### src/rtl/controle_pkg.sv
// Shared control-word layout for the decoder, the pipeline control and the datapath.
package controle_pkg;

    localparam int CTRL_W  = 24;

    // Bit positions inside the 24-bit control word
    localparam int RW      = 23;
    localparam int OP_HI   = 22;
    localparam int OP_LO   = 21;
    localparam int OFFSET  = 20;
    localparam int MUX_IN  = 19;
    localparam int MUX_OUT = 18;
    localparam int MUX_WB  = 17;
    localparam int WR      = 16;
    localparam int MULT    = 15;
    localparam int RS_HI   = 14;
    localparam int RS_LO   = 10;
    localparam int RT_HI   = 9;
    localparam int RT_LO   = 5;
    localparam int RD_HI   = 4;
    localparam int RD_LO   = 0;

    typedef logic [CTRL_W-1:0] ctrl_word_t;
    typedef logic [4:0]        reg_idx_t;

    // Bubble word: WR=1 and MUX_ALU_Saida=1, everything else zero
    localparam ctrl_word_t CTRL_NOP = 24'h050000;

    function automatic reg_idx_t get_rs(input ctrl_word_t w);
        return w[RS_HI:RS_LO];
    endfunction

    function automatic reg_idx_t get_rt(input ctrl_word_t w);
        return w[RT_HI:RT_LO];
    endfunction

    function automatic reg_idx_t get_rd(input ctrl_word_t w);
        return w[RD_HI:RD_LO];
    endfunction

    // A load reads memory with an address offset; its Rt is a destination, not a source
    function automatic logic is_load(input ctrl_word_t w);
        return w[RW] & w[OFFSET];
    endfunction

endpackage

### src/rtl/controle_pipeline_detector_hazard.sv
// Load-use hazard compare between the word in EX and the word arriving from decode.
module detector_hazard
    import controle_pkg::*;
(
    input  logic [CTRL_W-1:0] ex_word,
    input  logic              ex_valid,
    input  logic [CTRL_W-1:0] in_word,
    input  logic              in_valid,
    input  logic              flush,
    output logic              hit
);

    logic     producer;
    logic     rs_match;
    logic     rt_match;
    reg_idx_t ex_rd;

    assign ex_rd = get_rd(ex_word);

    // EX holds a memory read that writes back to a real register ($0 never hazards)
    assign producer = ex_valid & ex_word[RW] & ex_word[MUX_WB] & (ex_rd != 5'd0);

    assign rs_match = (ex_rd == get_rs(in_word));
    // A consuming load only uses Rt as its destination, so Rt matches do not count
    assign rt_match = (ex_rd == get_rt(in_word)) & ~is_load(in_word);

    // Bubbles and flushed words never stall
    assign hit = producer & in_valid & ~flush & (rs_match | rt_match);

endmodule

### src/rtl/controle_pipeline.sv
// EX/MEM/WB control-word pipeline with load-use stall and multi-cycle MUL hold.
module controle_pipeline
    import controle_pkg::*;
#(
    parameter int MULT_LAT = 3,
    parameter int CW       = 24
) (
    input  logic          clk,
    input  logic          rst,
    input  logic [CW-1:0] Controle,
    input  logic          Controle_valido,
    input  logic          Flush,
    output logic [CW-1:0] Controle_EX,
    output logic [CW-1:0] Controle_MEM,
    output logic [CW-1:0] Controle_WB,
    output logic          Valido_EX,
    output logic          Valido_MEM,
    output logic          Valido_WB,
    output logic          Parar,
    output logic          Mult_ocupado
);

    // Counter value loaded when a MUL enters EX; MULT_LAT=1 loads zero (no hold)
    localparam logic [2:0] HOLD_LOAD = 3'(MULT_LAT - 1);

    logic [CW-1:0] ex_reg, ex_next;
    logic [CW-1:0] mem_reg, mem_next;
    logic [CW-1:0] wb_reg, wb_next;
    logic          ex_val_reg, ex_val_next;
    logic          mem_val_reg, mem_val_next;
    logic          wb_val_reg, wb_val_next;
    logic [2:0]    cnt_reg, cnt_next;
    logic          hold;
    logic          hit;

    assign hold = (cnt_reg != 3'd0);

    detector_hazard u_detector_hazard (
        .ex_word  (ex_reg),
        .ex_valid (ex_val_reg),
        .in_word  (Controle),
        .in_valid (Controle_valido),
        .flush    (Flush),
        .hit      (hit)
    );

    // Next-state: MUL hold wins, then bubble insertion (invalid/flush/load-use), then advance
    always_comb begin
        ex_next      = ex_reg;
        ex_val_next  = ex_val_reg;
        mem_next     = ex_reg;
        mem_val_next = ex_val_reg;
        wb_next      = mem_reg;
        wb_val_next  = mem_val_reg;
        cnt_next     = cnt_reg;

        if (hold) begin
            // EX keeps the MUL; MEM receives bubbles; Flush is ignored here
            mem_next     = CTRL_NOP;
            mem_val_next = 1'b0;
            cnt_next     = cnt_reg - 3'd1;
        end else if (!Controle_valido || Flush || hit) begin
            ex_next     = CTRL_NOP;
            ex_val_next = 1'b0;
        end else begin
            ex_next     = Controle;
            ex_val_next = 1'b1;
            if (Controle[MULT]) begin
                cnt_next = HOLD_LOAD;
            end
        end
    end

    // Pipeline registers and MUL hold counter; reset aborts any hold immediately
    always_ff @(posedge clk or posedge rst) begin
        if (rst) begin
            ex_reg      <= CTRL_NOP;
            mem_reg     <= CTRL_NOP;
            wb_reg      <= CTRL_NOP;
            ex_val_reg  <= 1'b0;
            mem_val_reg <= 1'b0;
            wb_val_reg  <= 1'b0;
            cnt_reg     <= 3'd0;
        end else begin
            ex_reg      <= ex_next;
            mem_reg     <= mem_next;
            wb_reg      <= wb_next;
            ex_val_reg  <= ex_val_next;
            mem_val_reg <= mem_val_next;
            wb_val_reg  <= wb_val_next;
            cnt_reg     <= cnt_next;
        end
    end

    assign Controle_EX  = ex_reg;
    assign Controle_MEM = mem_reg;
    assign Controle_WB  = wb_reg;
    assign Valido_EX    = ex_val_reg;
    assign Valido_MEM   = mem_val_reg;
    assign Valido_WB    = wb_val_reg;
    assign Parar        = hold | hit;
    assign Mult_ocupado = hold;

endmodule
### config.mk
export PLATFORM = ihp-sg13g2
export DESIGN_NAME = controle_pipeline
export DESIGN_NICKNAME = d
export VERILOG_FILES = /design/src/rtl/controle_pkg.sv /design/src/rtl/controle_pipeline_detector_hazard.sv /design/src/rtl/controle_pipeline.sv
export SDC_FILE = /design/constraint.sdc
export NUM_CORES = 1
export LEC_CHECK = 0
export ABC_AREA = 1
export BUFFER_PORTS_ARGS = -buffer_cell sg13g2_buf_2
export CORE_UTILIZATION = 30
export DETAILED_ROUTE_END_ITERATION = 8
export GPL_TIMING_DRIVEN = 0
export MAX_ROUTING_LAYER = Metal4
export PLACE_DENSITY = 0.51
export SLEW_MARGIN = 15
export SYNTH_ARGS = -nofsm -noshare
export SYNTH_HDL_FRONTEND = slang
export SYNTH_SLANG_ARGS = --single-unit
export TNS_END_PERCENT = 30
### constraint.sdc
create_clock -name clk -period 2.3 [get_ports clk]
set_input_delay 0.23 -clock clk [delete_from_list [all_inputs] [get_ports clk]]
set_output_delay 0.23 -clock clk [all_outputs]
set_load 0.02 [all_outputs]
* Word level (Yosys, flattened, before mapping) *
Index checks and enable logic that the tools add are counted.

operators by class
  $add $sub $neg = 1
  equality and inequality tests = 3
  mux-type cells = 7
  bitwise logic cells = 12
  reduce and logical (&&, ||, !) cells = 7

operator list
  operator                                          number
  two-way mux 24 bit                                2
  == test 5 bit                                     2
  two-way mux 3 bit                                 3
  bitwise AND 1 bit                                 8
  nonzero test 5 bit                                1
  nonzero test 3 bit                                1
  subtractor 3 x 1 -> 3 bit, second input constant  1
  logical OR 1 bit                                  2
  two-way mux 1 bit                                 2
  != test 2 bit, second input constant              1
  NOT 1 bit                                         2
  OR 1 bit                                          2
  AND reduction 2 bit                               1
  nonzero test 2 bit                                1
  zero test 1 bit                                   1

storage, ports and cells
  register bits = 78
  bits of input ports = 28
  output and inout bits = 77
  logic and storage cells = 37

* Longest topological paths before layout *
Gate-level depths: netlist of run 1.

  depth in word-level cells = 9
  mapped depth = 10
  depth with buffers taken out = 9

* By module *
Synthesis of run 1 repeated with hierarchy kept, for this count alone.

second synthesis, totals
  cell total of the unflattened synthesis = 291
  area, all modules = 5495.8 um^2

by module, submodules not included
  module             instances  cells an instance  area each (um^2)  seq. area each (um^2)
  controle_pipeline  1          256                5165.6            3821.1
  detector_hazard    1          35                 330.2             0.0

* Worst setup path after synthesis of run 1 *
No wires, ideal clock.

  path type = input port to output port
  from = input Controle_valido
  to = output Parar
  arrival time = 902 ps
  data required time = 2070 ps
  slack = 1168 ps
  cell stages on the path = 7
  path buffers = 2
  path through = nor2b_2 > buf_4 > nand3_1 > nor3_2 > nand2_2 > buf_4 > nand2_1

on the way
  longest elaborated chain between the ends = 4

ends and longest elaborated chain
  item                             line                                     RTL
  from (decl)                      controle_pipeline.sv:11                  input logic Controle_valido,
  bitwise AND 1 bit (3 in series)  controle_pipeline_detector_hazard.sv:28  assign hit = producer & in_valid & ~flush & (rs_match | rt_match);
  OR 1 bit                         controle_pipeline.sv:101                 assign Parar = hold | hit;
  to (decl)                        controle_pipeline.sv:19                  output logic Parar,

Every way passes these cells.

* Worst setup path after layout of run 1 *
  from = register ex_reg[4] (netlist: Controle_EX[4])
  to = output Parar

on the way
  longest elaborated chain between the ends = 6
  elaborated cells on any way between the ends = 10
  those cells by class = 2 x eq/ne; 7 x bitwise; 1 x reduce/logical

ends and longest elaborated chain
  item                             line                                     RTL
  from (decl)                      controle_pipeline.sv:26                  logic [CW-1:0] ex_reg, ex_next;
  from (signal assigned)           controle_pipeline.sv:85                  ex_reg <= ex_next;
  nonzero test 5 bit               controle_pipeline_detector_hazard.sv:21  assign producer = ex_valid & ex_word[RW] & ex_word[MUX_WB] & (ex_rd != 5'd0);
  bitwise AND 1 bit                controle_pipeline_detector_hazard.sv:21
  bitwise AND 1 bit (2 in series)  controle_pipeline_detector_hazard.sv:28
  bitwise AND 1 bit *              controle_pipeline_detector_hazard.sv:28
  OR 1 bit *                       controle_pipeline.sv:101

Mark *: on every way between the ends. The rest lies on a longest branch, timed or not.

==> impl_metrics.csv, run 1 <==
group,metric,value,unit
clock_tree,cts_inserted_buffers,17,
synthesis,ys_seq_area_share,72.9,%
pwr,sequentialPowerShare,56.9,%
synthesis,syn_avg_cell_area,21.6,um^2
route,first_pass_iters,4,
hold_path,holdCritStartpoint,"Controle[0]",
setup_path,critPathRequiredTime,2.07,ns
timing,skew,0.00462,ns
setup_path,crit_type,"reg -> out",
clock_tree,cts.clk_slew.worst_paths,0.03,ns
clock_tree,post_cts_resized,0,
floorplanning,die_height,167,um
global_routing,grt_remaining_overflow,0,
synthesis,ys_top_cells_by_area,"dfrbpq_1 (73%), nand2_1 (7.8%), nand4_1 (4.8%)",
timing,clock.fmax,613,MHz
route,vias_per_cell,5.45,
floorplanning,die_w,167,um
setup_path,path_cells,"xnor2_1, nand2_1, nor2_1, nand2_1, nand2_1, nand2_2, buf_4, nand2_1, buf_2",
synthesis,yosys_warnings,1,
synthesis,synthesis.area,5240,um^2
pwr,p_leak,671,nW
timing,slew-limit-headroom,90.1,%
clock_tree,cts_htree_levels,4,
pwr,vdd_drop_max,0.0142,V
setup_path,cp_slowest_cell,"dfrbpq_1",
setup_path,crit_family,"simple AND/OR/NAND/NOR gates",
floorplanning,dieArea,27900,um^2
cells_and_area,fin_area,6770,um^2
setup_path,max_stage_delay,0.29,ns
pwr,switchingPower,1.10,mW
setup_path,critPathLaunch,"Controle_EX[4]",
synthesis,synth-seq-cells,78,
synthesis,yosysTopAreaCell,"dfrbpq_1",
route,vias,2129,
timing,drv_fanout,1,
outcome,violations,"max-fanout violations",
setup_path,cp_max_fo,8,
synthesis,synthCells,242,
clock_tree,clk_latency,0.33,ns
synthesis,synthesis.nets,270,
timing,period_share,70.9,%
global_routing,grt_max_degree,17,
placed_design,placedInstanceArea,6370,um^2
clock_tree,ctsHoldBuffers,0,
synthesis,yosysMostFrequentCell,"dfrbpq_1",
synthesis,yosys.cell_types.count,18,
global_routing,antenna_found_initial,0,
placed_design,hpwl,9.17,mm
route,wire_per_inst,29.4,um
cells_and_area,nets,419,
cells_and_area,drive_above_1_share,32.7,%
timing,setup_tns,0,ns
timing,drv_slew,0,
clock_tree,cts_buffer_depth,2,
timing,worst_pin_slew,0.249,ns
clock_tree,postCtsSetupBuffers,0,
synthesis,synth_common_cells,"dfrbpq_1 (78), nand2_1 (56), nand4_1 (23), nor2b_1 (21), inv_1 (15)",
clock_tree,tritoncts,"built",
floorplanning,io_pins,105,
route,first_iter_violations,89,
route,wl,11.5,mm
timing,whs,0.0668,ns
setup_path,startpoint_type,"flop",
setup_path,r2r_start,"Controle_EX[4]",
floorplanning,nWellTaps,0,
timing,setup_viol,0,
setup_path,crit_buf_inv,2,
pwr,total_power,4.36,mW
pwr,pwr-share-comb,23.1,%
setup_path,crit_arrival,1.40,ns
clock_tree,cts.sinks,78,
floorplanning,coreArea,16900,um^2
global_routing,grt_pass1_vias,2334,
route,ant_nets,0,
hold_path,hold_class,"in -> reg",
route,drc,0,
pwr,p_per_area,644,nW/um^2
floorplanning,start_util,31.0,%
clock_tree,root_buffer,"buf_4",
synthesis,synth_ff_type,"dfrbpq_1",
floorplanning,rows,34,
outcome,outcome,"complete, but fails checks",
setup_path,end_kind,"primary output",
flow_run,max-cap-violations,0,
pwr,internal_power,3.26,mW
placed_design,routabilityCongestion,0.640,
setup_path,crit_path_frequent_cell,"nand2_1",
pwr,pwr-share-clk,20.0,%
global_routing,grtUsageTotal,8.12,%
cells_and_area,diodes,0,
synthesis,synth_top_area_share,72.9,%
cells_and_area,syn_to_final_growth,29.3,%
timing,rsz0062_at_grt,"false",
pwr,power_switching_share,25.3,%
timing,final_hold_viol_count,0,
global_routing,grt_pass1_wl,17.3,mm
placed_design,io_buffer_count,104,
timing,period_needed,1.63,ns
-- layout make-up --
cell class | count | area [um^2]
Clock inverter | 2 | 10.9
Multi-Input combinational cell | 136 | 1220
Fill cell | 1049 | 10100
Inverter | 15 | 81.6
Timing Repair Buffer | 130 | 1130
Sequential cell | 78 | 3820
Clock buffer | 17 | 392
Buffer | 13 | 116
-- tightest hold or removal path: cells and delay by family --
family / cells / cell delay [ns]
and+or+nand+nor: 2 / 0.08
buffers and inverters: 1 / 0.06
-- cells in the final DEF, fill, tap and decap left out --
| cell | synthesis | layout |
|---|---|---|
| nand4_1 | 23 | 23 |
| inv_1 | 15 | 17 |
| nor2_1 | 13 | 13 |
| buf_8 | 0 | 16 |
| nand2_1 | 56 | 56 |
| a21oi_1 | 2 | 2 |
| nand3_1 | 4 | 4 |
| buf_1 | 10 | 36 |
| buf_2 | 0 | 104 |
| xor2_1 | 4 | 4 |
| nor3_2 | 2 | 2 |
| nor2b_1 | 21 | 21 |
| o21ai_1 | 1 | 1 |
| buf_4 | 3 | 4 |
| nor2b_2 | 1 | 1 |
| xnor2_1 | 5 | 5 |
| nor3_1 | 2 | 2 |
| dfrbpq_1 | 78 | 78 |
| nand2_2 | 1 | 1 |
| and2_1 | 1 | 1 |
-- metrics by stage --
step	instances	worst slack, ns	util (%)
global placement	346	-0.0578	36.6
floorplan	242	0.508	-
CTS	391	0.627	40.1
global route	391	0.509	40.1
detailed placement	372	0.923	37.7
finish	391	0.670	40.1
-- power by group through the flow --
stage | sequential (mW) | clock [mW] | combinational [mW]
floorplan | 2.65 | 0 | 0.377
global placement | 2.50 | 0 | 0.976
detailed placement | 2.51 | 0 | 1.03
CTS | 2.49 | 0.896 | 1.03
global route | 2.52 | 0.957 | 1.10
finish | 2.48 | 0.873 | 1.01
-- path summary, 6_finish.rpt --
kind	endpoint	slack, ns	cells after the start
worst max-delay path	Parar	0.67	9
worst min-delay path	Controle_EX[0]	0.07	3
worst max register to register	Controle_EX[19]	0.99	10
worst min register to register	Controle_WB[15]	0.20	0
max in group asynchronous	Controle_MEM[12]	1.30	6
min in group asynchronous	Controle_WB[6]	0.28	3
-- layer usage --
| metal | vias up | wire, um | global-route usage [%] |
|---|---|---|---|
| Metal4 | 0 | 78 | 0 |
| Metal1 | 1143 | - | - |
| Metal3 | 21 | 4990 | 9.02 |
| Metal5 | - | 0 | - |
| Metal2 | 965 | 6430 | 15.1 |
-- cell families (layout without fill, tap and decap cells) --
kind of cell / Yosys count / after routing / synth area share, %
xor+xnor: 9 / 9 / 2.49
simple gates: 124 / 124 / 20.3
compound gates: 3 / 3 / 0.520
flops: 78 / 78 / 72.9
buf+inv: 28 / 177 / 3.78
No activity file was read; power rests on OpenSTA's default activity.
==> inputs of run 2 (changes only) <==
==> constraint.sdc (replaced) <==
create_clock -name clk -period 1.65 [get_ports clk]
set_input_delay 0.165 -clock clk [delete_from_list [all_inputs] [get_ports clk]]
set_output_delay 0.165 -clock clk [all_outputs]
set_load 0.02 [all_outputs]
==> impl_metrics.csv, run 2 (synthesized netlist as in run 1, its figures left out) <==
group,metric,value,unit
global_routing,antenna_found_initial,0,
clock_tree,clk_latency,0.34,ns
pwr,p_per_area,866,nW/um^2
pwr,power_switching_share,25.0,%
global_routing,grt_remaining_overflow,0,
clock_tree,cts.sinks,78,
timing,drv_fanout,1,
global_routing,grt_pass1_vias,2361,
timing,drv_slew,0,
timing,clock.fmax,698,MHz
clock_tree,cts_buffer_depth,2,
timing,skew,0.00893,ns
placed_design,routabilityCongestion,0.669,
floorplanning,rows,34,
cells_and_area,multi_input_area,1220,um^2
flow_run,max-cap-violations,0,
setup_path,cp_slowest_cell,"dfrbpq_1",
clock_tree,tritoncts,"built",
clock_tree,cts.clk_slew.worst_paths,0.03,ns
floorplanning,die_height,167,um
timing,setup_viol,0,
timing,worst_pin_slew,0.241,ns
cells_and_area,syn_to_final_growth,34.0,%
setup_path,cp_max_fo,6,
cells_and_area,fin_area,7020,um^2
placed_design,io_buffer_count,104,
route,drc,0,
setup_path,r2r_slack,0.23,ns
setup_path,crit_type,"reg -> out",
floorplanning,io_pins,105,
floorplanning,die_w,167,um
setup_path,crit_arrival,1.27,ns
route,ant_nets,0,
pwr,internal_power,4.56,mW
route,first_pass_iters,4,
cells_and_area,drive_above_1_share,31.8,%
pwr,sequentialPowerShare,56.8,%
setup_path,crit_buf_inv,2,
timing,slew-limit-headroom,90.4,%
timing,whs,0.0158,ns
outcome,violations,"max-fanout violations",
setup_path,startpoint_type,"flop",
setup_path,path_cells,"xnor2_1, nand2_1, nor2_1, nand2_1, nand2_1, nand2_2, buf_4, nand2_1, buf_2",
timing,final_hold_viol_count,0,
placed_design,dp_cells,371,
pwr,pwr-share-comb,23.3,%
cells_and_area,final_cell_mix,"buf_2 (104), dfrbpq_1 (78), nand2_1 (56)",
route,wire_per_inst,28.5,um
pwr,vdd_drop_max,0.00562,V
global_routing,grtUsageTotal,8.15,%
cells_and_area,diodes,0,
setup_path,end_kind,"primary output",
cells_and_area,final_common_cell,"buf_2",
pwr,pwr-share-clk,19.9,%
cells_and_area,fillers,1058,
cells_and_area,nets,434,
setup_path,crit_path_frequent_cell,"nand2_1",
outcome,outcome,"complete, but fails checks",
timing,period_needed,1.43,ns
pwr,p_leak,655,nW
clock_tree,root_buffer,"buf_4",
floorplanning,coreArea,16900,um^2
hold_path,hold_class,"in -> reg",
pwr,switchingPower,1.52,mW
setup_path,max_stage_delay,0.27,ns
route,vias_per_cell,5.24,
global_routing,grt_pass1_wl,17.4,mm
global_routing,grt_max_degree,17,
setup_path,crit_family,"simple AND/OR/NAND/NOR gates",
clock_tree,cts_htree_levels,4,
floorplanning,nWellTaps,0,
cells_and_area,stdcell_count,406,
floorplanning,dieArea,27900,um^2
clock_tree,post_cts_resized,0,
setup_path,critPathRequiredTime,1.48,ns
cells_and_area,regArea,3820,um^2
route,wl,11.6,mm
timing,period_share,86.8,%
timing,rsz0062_at_grt,"false",
placed_design,placedInstanceArea,6360,um^2
route,vias,2127,
floorplanning,start_util,31.0,%
route,first_iter_violations,97,
timing,setup_tns,0,ns
clock_tree,cts_inserted_buffers,17,
placed_design,hpwl,9.16,mm
## run 2: changes by cell type in the layout (fill, tap and decap cells not counted)
cell / delta
dlygate4sd3_1: +15
inv_1: -1
inv_2: +1
## run 2: worst register-to-register path: cells and delay by family (launching register included)
kind          cells  stage delay (ns)
xor+xnor          1             0.16
buf+inv           3             0.48
flops             1             0.28
simple gates      6             0.39
## run 2: stage by stage
step | util (%) | worst slack (ns) | power [mW]
2_1_floorplan | - | 0.599 | 4.22
3_3_place_gp | 36.6 | 0.253 | 4.85
3_5_place_dp | 37.7 | 0.343 | 4.92
4_1_cts | 41.1 | 0.0603 | 6.16
5_1_grt | 41.5 | 0.0350 | 6.40
6_report | 41.5 | 0.218 | 6.08
## run 2: cell type report
class / instances / area share (%)
plain buffers: 13 / 1.65
multi-input cells: 136 / 17.4
repair buffers: 145 / 19.6
flip-flops and latches: 78 / 54.4
clock buffers: 17 / 5.58
clock inverters: 2 / 0.155
inverters: 15 / 1.19
## run 2: worst paths after layout
check | startpoint | endpoint | cells after the start
worst max register to register | Controle_EX[1] | Controle_EX[19] | 10
min in group asynchronous | rst | Controle_MEM[0] | 3
worst min register to register | Controle_MEM[8] | Controle_WB[8] | 0
worst max-delay path | Controle_EX[4] | Parar | 9
max in group asynchronous | rst | Controle_MEM[21] | 5
worst min-delay path | Controle[11] | Controle_EX[11] | 3
## run 2: power groups by stage
stage	Combinational, mW	Clock (mW)	Sequential, mW
floorplan	0.526	0	3.69
global placement	1.37	0	3.48
detailed placement	1.43	0	3.49
CTS	1.45	1.24	3.46
global route	1.56	1.33	3.51
finish	1.42	1.21	3.45
## run 2: repair_timing
| item | CTS | global route |
|---|---|---|
| hold buffers | 11 | 4 |
| setup endpoints to repair | 0 | 1 |
| setup buffers | 0 | 1 |
| endpoints found under the hold margin | 11 | 4 |
## run 2: layer usage
metal / up-vias / routed length, um / GRT usage (%)
Metal1: 1169 / - / -
Metal2: 944 / 6440 / 14.9
Metal3: 14 / 5070 / 9.22
Metal4: 0 / 68 / 0
Metal5: - / 0 / -
==> inputs of run 3 (changes only) <==
--- a/config.mk
+++ b/config.mk
@@ -10,8 +10,6 @@
 export CORE_UTILIZATION = 30
 export DETAILED_ROUTE_END_ITERATION = 8
 export GPL_TIMING_DRIVEN = 0
-export MAX_ROUTING_LAYER = Metal4
-export PLACE_DENSITY = 0.51
 export SLEW_MARGIN = 15
 export SYNTH_ARGS = -nofsm -noshare
 export SYNTH_HDL_FRONTEND = slang
==> impl_metrics.csv, run 3 (synthesized netlist as in run 1, its figures left out) <==
group,metric,value,unit
outcome,outcome,"complete, but fails checks",
outcome,violations,"max-fanout violations",
floorplanning,dieArea,27900,um^2
setup_path,end_kind,"primary output",
global_routing,grt_remaining_overflow,0,
cells_and_area,multi_input_area,1220,um^2
route,dr.max_layer_used,"Metal4",
placed_design,hpwl,9.29,mm
route,vias,2135,
placed_design,pre_cts_slack,0.104,ns
timing,drv_fanout,1,
setup_path,r2r_slack,0.25,ns
global_routing,grt_pass1_wl,17.3,mm
global_routing,grt_pass1_vias,2336,
setup_path,crit_type,"reg -> out",
cells_and_area,fin_area,6970,um^2
pwr,total_power,6.09,mW
floorplanning,nWellTaps,0,
placed_design,io_buffer_count,104,
setup_path,startpoint_type,"flop",
hold_path,holdPathStages,3,
timing,slew-limit-headroom,90.6,%
setup_path,crit_arrival,1.24,ns
clock_tree,cts_inserted_buffers,17,
global_routing,grtUsageTotal,5.77,%
cells_and_area,stdcell_count,403,
clock_tree,cts_buffer_depth,2,
clock_tree,cts.clk_slew.worst_paths,0.03,ns
route,first_iter_violations,95,
floorplanning,start_util,31.0,%
timing,period_share,85.1,%
setup_path,r2r_end,"Controle_EX[2]",
global_routing,grt_max_degree,17,
placed_design,placedInstanceArea,6370,um^2
floorplanning,die_w,167,um
floorplanning,die_height,167,um
timing,whs,0.0111,ns
setup_path,critPathRequiredTime,1.48,ns
timing,setup_tns,0,ns
route,ant_nets,0,
floorplanning,coreArea,16900,um^2
timing,worst_pin_slew,0.235,ns
setup_path,endpoint,"Parar",
route,vias_per_cell,5.30,
clock_tree,clk_latency,0.33,ns
clock_tree,root_buffer,"buf_4",
cells_and_area,nets,431,
placed_design,routabilityCongestion,0.535,
clock_tree,cts_htree_levels,4,
floorplanning,io_pins,105,
route,wire_per_inst,28.4,um
cells_and_area,final_common_cell,"buf_2",
route,wl,11.5,mm
cells_and_area,final_cell_mix,"buf_2 (104), dfrbpq_1 (77), nand2_1 (56)",
setup_path,critPathLaunch,"Controle_EX[2]",
cells_and_area,syn_to_final_growth,33.0,%
route,first_pass_iters,4,
route,wl_metal4,22,um
pwr,p_leak,659,nW
timing,rsz0062_at_grt,"false",
timing,skew,0.00582,ns
cells_and_area,diodes,0,
cells_and_area,postLayoutCoreUtil,41.2,%
route,metal3_length,5.18,mm
flow_run,max-cap-violations,0,
cells_and_area,regArea,3820,um^2
clock_tree,tritoncts,"built",
timing,setup_slack,0.246,ns
pwr,p_per_area,874,nW/um^2
placed_design,dp_cells,372,
hold_path,hold_class,"in -> reg",
clock_tree,cts.sinks,78,
timing,period_needed,1.40,ns
timing,final_hold_viol_count,0,
cells_and_area,fillers,1050,
timing,setup_viol,0,
setup_path,worst_r2r_path_depth,10,
timing,clock.fmax,712,MHz
cells_and_area,drive_above_1_share,32.5,%
route,wl_metal2,6.26,mm
setup_path,cp_max_fo,5,
floorplanning,rows,34,
setup_path,r2r_start,"Controle_EX[1]",
route,drc,0,
pwr,vdd_drop_max,0.00919,V
global_routing,antenna_found_initial,0,
timing,drv_slew,0,
-- run 3: changes by cell type in the layout (fill, tap and decap cells not counted), sizes merged --
| cell | change |
|---|---|
| buf | +1 |
| dlygate4sd3 | -4 |
-- run 3: area by class of cell --
class                           instances  area share (%)
Inverter                               15            1.22
Multi-Input combinational cell        136            17.5
Clock inverter                          2           0.156
Sequential cell                        78            54.9
Clock buffer                           17            5.63
Timing Repair Buffer                  142            18.9
Buffer                                 13            1.67
-- run 3: worst max-delay path, cell delays in order, from the launching register on --
cell and delay [ns]:
dfrbpq_1 0.26, xnor2_1 0.13, nand2_1 0.06, nor2_1 0.06, nand2_1 0.06, nand2_1 0.05
nand2_2 0.05, buf_4 0.08, nand2_1 0.04, buf_2 0.11
-- run 3: how the worst min path moves through the flow --
stage	to	startpoint	slack [ns]
finish	Controle_EX[1]	Controle[1]	0.01
global route	Controle_EX[2]	Controle[2]	0.001
CTS	Controle_EX[1]	Controle[1]	0.002
detailed placement	Controle_WB[4]	Controle_MEM[4]	0.19
global placement	Controle_WB[19]	Controle_MEM[19]	0.19
floorplan	Controle_WB[16]	Controle_MEM[16]	0.19
-- run 3: repair_timing --
action	CTS	global route
setup endpoints to repair	0	1
gates resized for setup	0	2
endpoints found under the hold margin	8	3
setup buffers	0	1
hold buffers	8	3
-- run 3: metal layers --
layer | up-vias | track usage [%]
Metal1 | 1164 | -
Metal2 | 963 | 14.4
Metal3 | 8 | 9.24
Metal4 | 0 | 0
Metal5 | - | 0
-- run 3: where the power goes --
group	internal, mW	switching [mW]	total [mW]
sequential	3.27	0.195	3.46
clock	0.734	0.463	1.20
combinational	0.557	0.871	1.43
total	4.56	1.53	6.09
